**src/rtl/cla64_mp_arb.sv**
```systemverilog
// Round-robin (per job) scheduler for one shared combinational 64-bit CLA adder.
// Streams multi-precision add/sub limbs, chains the carry and returns results through a 2-stage pipe.
module cla64_mp_arb #(
   parameter int LIDX_W = 4
) (
   input  logic              clk,
   input  logic              rst_n,
   input  logic [1:0]        req_valid,
   output logic [1:0]        req_ready,
   input  logic [127:0]      req_a,
   input  logic [127:0]      req_b,
   input  logic [1:0]        req_sub,
   input  logic [1:0]        req_last,
   output logic [63:0]       add_a,
   output logic [63:0]       add_b,
   output logic              add_cin,
   input  logic [63:0]       add_sum,
   input  logic              add_cout,
   output logic              rsp_valid,
   input  logic              rsp_ready,
   output logic [63:0]       rsp_sum,
   output logic              rsp_cout,
   output logic              rsp_last,
   output logic              rsp_id,
   output logic [LIDX_W-1:0] rsp_idx
);

   typedef enum logic {UNLOCKED, LOCKED} arb_state_t;

   arb_state_t        state_q, state_d;
   logic              owner_q, owner_d;
   logic              last_owner_q, last_owner_d;
   logic              sub_job_q;
   logic              carry_q;
   logic              grant;
   logic              s1_load, s2_load, accept;
   logic              sub_in;
   logic [63:0]       sel_a, sel_b;
   logic [LIDX_W-1:0] idx_in;

   logic              op_valid, op_first, op_sub, op_last, op_id;
   logic [LIDX_W-1:0] op_idx;

   assign s2_load   = op_valid && (!rsp_valid || rsp_ready);
   assign s1_load   = !op_valid || s2_load;
   assign req_ready = s1_load ? (grant ? 2'b10 : 2'b01) : 2'b00;
   assign accept    = s1_load && req_valid[grant];
   assign sel_a     = grant ? req_a[127:64] : req_a[63:0];
   assign sel_b     = grant ? req_b[127:64] : req_b[63:0];
   assign sub_in    = (state_q == UNLOCKED) ? req_sub[grant] : sub_job_q;
   // op_idx keeps the previous limb's index after S1 drains, so it is the base for the next limb
   assign idx_in    = (state_q == UNLOCKED) ? '0 : op_idx + 1'b1;
   assign add_cin   = op_first ? op_sub : carry_q;

   always_comb begin
      grant        = !last_owner_q;
      state_d      = state_q;
      owner_d      = owner_q;
      last_owner_d = last_owner_q;
      if (state_q == LOCKED) begin
         grant = owner_q;
      end else begin
         case (req_valid)
            2'b01:   grant = 1'b0;
            2'b10:   grant = 1'b1;
            default: grant = !last_owner_q;
         endcase
      end
      if (accept) begin
         if (state_q == UNLOCKED) begin
            if (req_last[grant]) begin
               last_owner_d = grant;
            end else begin
               state_d = LOCKED;
               owner_d = grant;
            end
         end else if (req_last[grant]) begin
            state_d      = UNLOCKED;
            last_owner_d = owner_q;
         end
      end
   end

   always_ff @(posedge clk or negedge rst_n) begin
      if (!rst_n) begin
         state_q      <= UNLOCKED;
         owner_q      <= 1'b0;
         last_owner_q <= 1'b1;
         sub_job_q    <= 1'b0;
      end else begin
         state_q      <= state_d;
         owner_q      <= owner_d;
         last_owner_q <= last_owner_d;
         if (accept && state_q == UNLOCKED)
            sub_job_q <= req_sub[grant];
      end
   end

   always_ff @(posedge clk or negedge rst_n) begin
      if (!rst_n) begin
         op_valid <= 1'b0;
         add_a    <= '0;
         add_b    <= '0;
         op_first <= 1'b0;
         op_sub   <= 1'b0;
         op_last  <= 1'b0;
         op_id    <= 1'b0;
         op_idx   <= '0;
      end else if (accept) begin
         op_valid <= 1'b1;
         add_a    <= sel_a;
         add_b    <= sub_in ? ~sel_b : sel_b;
         op_first <= (state_q == UNLOCKED);
         op_sub   <= sub_in;
         op_last  <= req_last[grant];
         op_id    <= grant;
         op_idx   <= idx_in;
      end else if (s1_load) begin
         op_valid <= 1'b0;
      end
   end

   // carry_q only advances when a limb moves into S2, so the successor always sees its predecessor's carry
   always_ff @(posedge clk or negedge rst_n) begin
      if (!rst_n) begin
         rsp_valid <= 1'b0;
         rsp_sum   <= '0;
         rsp_cout  <= 1'b0;
         rsp_last  <= 1'b0;
         rsp_id    <= 1'b0;
         rsp_idx   <= '0;
         carry_q   <= 1'b0;
      end else if (s2_load) begin
         rsp_valid <= 1'b1;
         rsp_sum   <= add_sum;
         rsp_cout  <= add_cout;
         rsp_last  <= op_last;
         rsp_id    <= op_id;
         rsp_idx   <= op_idx;
         carry_q   <= add_cout;
      end else if (rsp_ready) begin
         rsp_valid <= 1'b0;
      end
   end

endmodule

```
**config.mk**
```make
export PLATFORM = asap7
export DESIGN_NAME = cla64_mp_arb
export DESIGN_NICKNAME = d
export VERILOG_FILES = /design/src/rtl/cla64_mp_arb.sv
export SDC_FILE = /design/constraint.sdc
export NUM_CORES = 1
export LEC_CHECK = 0
export BUFFER_PORTS_ARGS = -buffer_cell BUFx2_ASAP7_75t_R
export CAP_MARGIN = 0
export CELL_PAD_IN_SITES_DETAIL_PLACEMENT = 0
export CELL_PAD_IN_SITES_GLOBAL_PLACEMENT = 1
export CORE_ASPECT_RATIO = 1.25
export CORE_MARGIN = 1.2
export CORE_UTILIZATION = 35
export CORNER = WC
export CTS_BUF_LIST = BUFx16f_ASAP7_75t_R
export CTS_CLUSTER_SIZE = 25
export DETAILED_ROUTE_END_ITERATION = 12
export PLACE_DENSITY_LB_ADDON = 0.1
export SYNTH_ARGS = -nofsm -noshare
export SYNTH_HDL_FRONTEND = slang
export SYNTH_SLANG_ARGS = --single-unit
```
**constraint.sdc**
```tcl
# times in ps, capacitances in fF
create_clock -name clk -period 520 [get_ports clk]
set_input_delay 78 -clock clk [delete_from_list [all_inputs] [get_ports clk]]
set_output_delay 78 -clock clk [all_outputs]
set_load 0.5 [all_outputs]
```
# Word level (Yosys, flattened, before mapping)
# Cells that the tools add are included.
[word_totals]
ff_bits = 213
[classes]
n_eq_ne = 2
n_bitwise = 3
magnitude_cmp = 1
reduce_logical = 12
mux = 24
n_addsub = 1
[ops]
columns = ["operator", "count"]
rows = [
  ["$mux 64", 3],
  ["$not 64->64", 1],
  ["$mux 1", 17],
  ["$add 4x1->4 const B", 1],
  ["$mux 2", 2],
  ["$mux 4", 1],
  ["$reduce_bool 2->1", 2],
  ["$logic_and 1x1->1", 3],
  ["$logic_not 1->1", 3],
  ["$reduce_and 3->1", 1],
  ["$eq 2x1->1 const B", 1],
  ["$eq 2x2->1 const B", 1],
  ["$logic_or 1x1->1", 2],
  ["$lt 1x2->1 const B", 1],
  ["$not 1->1", 2],
  ["$pmux 1 s2", 1],
  ["$reduce_and 2->1", 1],
]

# Logic depth before layout (Yosys ltp)
[depth]
ltp_word = 7
ltp_mapped = 9
mapped_depth_nobuf = 6

# Least setup slack after synthesis
# OpenSTA, ideal clock, no wires.
[synth_path]
path_kind = "register to register"
start = "reg state_q"
end = "reg op_sub"
t_arrival_ps = 400.6
setup_ps = 34.0
slack_ps = 85.4
synth_period_minus_slack_ps = 434.6
t_required_ps = 486.0
path_stages_with_launch = 9
cell_sequence = "DFFASRHQNx1 BUFx6f OA33x2 OA211x2 BUFx6f BUFx6f BUFx3 NAND2x1 OA21x2"
[synth_via]
elab_chain_cells = 4
elab_cells_between_ends = 7
[synth_lines]
columns = ["element", "line", "text"]
rows = [
  ["start, declared", "30", "arb_state_t state_q, state_d;"],
  ["start signal, assigned", "91", "state_q <= state_d;"],
  ["$mux 1", "60", "if (state_q == LOCKED) begin"],
  ["$mux 1 (on tied branches) (2 in a row)", "50, 47", ""],
  ["$mux 1 or $logic_and 1x1->1 (tied branches)", "50, 47", ""],
  ["end signal, assigned", "114", "op_sub <= sub_in;"],
  ["end, declared", "41", "logic op_valid, op_first, op_sub, op_last, op_id;"],
]
# Parallel ways exist; a longest one is shown, timed or not. The select of a mux whose other input is x is not followed.
# A chain may end at the register's enable or synchronous reset.

# Final worst setup path
[layout_path]
start = "reg state_q"
end = "reg add_b[27]"
[layout_via]
elab_chain_cells = 5
elab_cells_between_ends = 10
[layout_lines]
columns = ["element", "line", "text"]
rows = [
  ["$mux 1", "60", ""],
  ["$mux 1 (not written as such) (2 in a row)", "50", "assign sub_in = (state_q == UNLOCKED) ? req_sub[grant] : sub_job_q;"],
  ["$mux 1", "50", ""],
  ["$mux 64", "112", "add_b <= sub_in ? ~sel_b : sel_b;"],
  ["end signal, assigned", "112", ""],
  ["end, declared", "15", "output logic [63:0] add_b,"],
]
# Parallel ways exist; a longest one is shown, timed or not. The select of a mux whose other input is x is not followed.

==> key figures <==
Floorplan
  – Die Wd: approximately 23 µm
  – Die H: 27.8 µm
  – I/O Pins: 533
  – FP Rows: 93
  – Initial Util: 0.356
  – Die area: between 600 and 700 µm²
  – Core Area: slightly above 500 µm²

Setup path
  – Largest stage delay on the critical path: just over 100 ps
  – CP top delay family: compound AO/OA/AOI/OAI gates
  – Critical path endpoint category: register
  – Worst r2r src: state_q
  – CP arrival: a little under 600 ps
  – Data required time at the worst endpoint: around 590 ps
  – Buf/Inv on CP: 3
  – Setup CP Type: reg2reg
  – Worst path slowest cell: DFFASRHQNx1
  – FF-to-FF End: add_b[27]
  – Register-to-Register Path Depth: 7
  – R2r setup slk: 7 ps
  – Startpoint types: register
  – CP cell instances: BUFx3, BUFx2, OA33x2, OA211x2, BUFx10, NOR2x1, AO21x1
  – Worst-path fanout max: 67

Clock network
  – Num Clock Sinks: 213
  – Max H-tree Level: 1
  – CTS buffer count: 15
  – Clk root buf: BUFx16f
  – CTS tree: built
  – Reg clk slew, reported paths: 21 ps
  – Clock Tree Buf Depth: 3
  – Clock insertion delay at the later pin of the skew report: 96 ps

STA
  – Tmin final: about 500 ps
  – TNS Setup: 0 ps
  – RSZ-0062 raised after global routing: true
  – Max-slew violation count: 0
  – Tcrit/Tclk final: 0.986
  – Setup violators final: 0
  – Worst hold slack: ~5.4 ps
  – Hold Vio Cnt, Final: 0
  – Max Freq: 1.95 GHz
  – Worst slew pin tran: 192 ps
  – Skew final: ~8.3 ps
  – PnR worst setup slack: between 7 and 8 ps
  – Slew margin rel.: 0.399

Yosys
  – Top cells by area, synth: DFFASRHQNx1 45%, AO21x1 13%, INVx1 6.6%, AND2x2 6.4%, AOI211x1 6.2%
  – Asr flop ratio synth: 1.00
  – Most common cell in the netlist: INVx1
  – Post-synthesis sequential area ratio: 0.446
  – Count of cell types in the netlist: 29
  – Biggest area consumer among synthesized cells: DFFASRHQNx1
  – Syn Area/Cell: 0.133 µm²
  – Mapped Area: 181 µm²
  – Mapped Cells: between 1k and 1.5k
  – Synth cell count leaders: 275 x INVx1, 266 x AO21x1, 213 x DFFASRHQNx1
  – Area fraction of the dominant cell type after synthesis: 0.446
  – Main flop type after synthesis: DFFASRHQNx1
  – Yosys warns: 1
  – Synth Register Bits: between 200 and 250

Power
  – LEAKAGE: about 2300 nW
  – Max VDD drop: around 0.0034 V
  – Pwr per Cell Area: about 11000 mW/mm²
  – Power Total: about 0.0025 W

Route
  – Drt total wl: 5330 µm
  – Antenna-violating nets left: 0
  – DR vias/cell: 6.21
  – Wire length per cell: 2.34 µm
  – Initial DRC Count: approximately 200
  – DR DRC count: 0
  – Drt first pass iters: 4
  – Via Count: between 10k and 15k

Finish
  – Final #Nets: 2419
  – Ant diodes: 0
  – Area delta synth->final: 32.1%
  – # fillers: about 3k
  – Share of cells above drive strength 1: 0.460

Placed design
  – RePlAce Congestion: approximately 0.57
  – Hpwl dp: just over 4000 µm
  – IO Port Bufs: between 500 and 600
  – Place WS: 28.5 ps

GRT
  – First-pass GRT wire length: 7790 µm
  – Pin count of the biggest net entering global routing: between 60 and 70
  – Gr ovfl total: 0
  – GRT Util Overall: 0.0974
  – Vias in the first global route: 13.3k

Worst hold path
  – Worst hold path type: in2async

Status
  – Status: complete, no violations

Job
  – Max Cap Viol: 0
-- logic make-up after synthesis --
family | count (synthesis) | synth area share
AND/OR/NAND/NOR | 286 | 0.138
buffers and inverters | 371 | 0.113
AO/OA/AOI/OAI | 424 | 0.245
flip-flops | 213 | 0.446
adder cells (fa/ha/maj) | 1 | 0.000725
XOR/XNOR | 64 | 0.0567
other | 1 | 0.000242
-- power breakdown --
part,switching (W),internal (W),leakage [nW]
sequential,0.0000838,0.000676,516
combinational,0.000647,0.000815,1670
clock,0.000146,0.000163,118
-- per-stage QoR --
stage | instance area [µm²] | util | instances
3_3_place_gp | 231 | 0.454 | 2236
5_1_grt | 239 | 0.470 | 2282
2_1_floorplan | 190 | - | 1572
6_report | 239 | 0.470 | 2282
3_5_place_dp | 231 | 0.454 | 2236
4_1_cts | 238 | 0.469 | 2274
-- worst max-delay path by stage --
stage | from | to | slack, ps | depth (start not counted)
finish | state_q | add_b[27] | 7 | 7
detailed placement | req_valid[0] | req_ready[1] | 29 | 7
global placement | req_valid[0] | req_ready[1] | 30 | 7
global route | state_q | add_b[0] | -5 | 7
CTS | state_q | op_sub | -0.7 | 7
floorplan | state_q | op_sub | 85 | 8
-- sequential cells by signal, summed over array words and instances (netlist names) --
name / count
carry_q: 1
last_owner_q: 1
rsp_valid: 1
op_id: 1
op_valid: 1
op_first: 1
add_b: 64
state_q: 1
rsp_last: 1
add_a: 64
rsp_idx: 4
rsp_sum: 64
op_sub: 1
sub_job_q: 1
op_last: 1
op_idx: 4
owner_q: 1
rsp_id: 1
-- layout by cell type (no fill, tap or decap), drive strengths merged, types with 3 or more instances in the layout --
master,n
BUF,611
INV,283
AO21,269
DFFASRHQN,213
TIEHI,213
AND2,132
OA21,77
NOR2,69
OR2,66
AOI211,64
XNOR2,64
NAND2,10
OR3,6
OAI21,4
AND3,3
-- metal layers --
metal  track usage  wire length, µm  part of all wire  up-vias
M7               0                0                 0        -
M6               0                0                 0        0
M5          0.0363              361             0.068        4
M4          0.0614              809              0.15      269
M3           0.173             2210              0.41      927
M2           0.215             1950              0.37     7496
M1               -                -                 -     5467
-- area by class of cell --
| class | count | area (µm²) | share of cell area |
|---|---|---|---|
| flip-flops and latches | 213 | 80.7 | 0.338 |
| well taps | 186 | 5.42 | 0.0227 |
| clock inverters | 9 | 0.948 | 0.00396 |
| tie cells | 213 | 9.32 | 0.0390 |
| inverters | 275 | 12.0 | 0.0503 |
| multi-input cells | 775 | 80.0 | 0.334 |
| repair buffers | 596 | 45.9 | 0.192 |
| clock buffers | 15 | 4.81 | 0.0201 |
-- what timing repair did --
item                                    in CTS  in global routing
setup buffers                               11                  8
hold buffers                                 2                  0
pin swaps                                    2                  2
hold endpoints to repair                    37                  0
gates cloned                                 1                  0
resized for setup                            8                  9
endpoints found under the setup margin       2                 65
No activity file was read; power rests on OpenSTA's default activity.
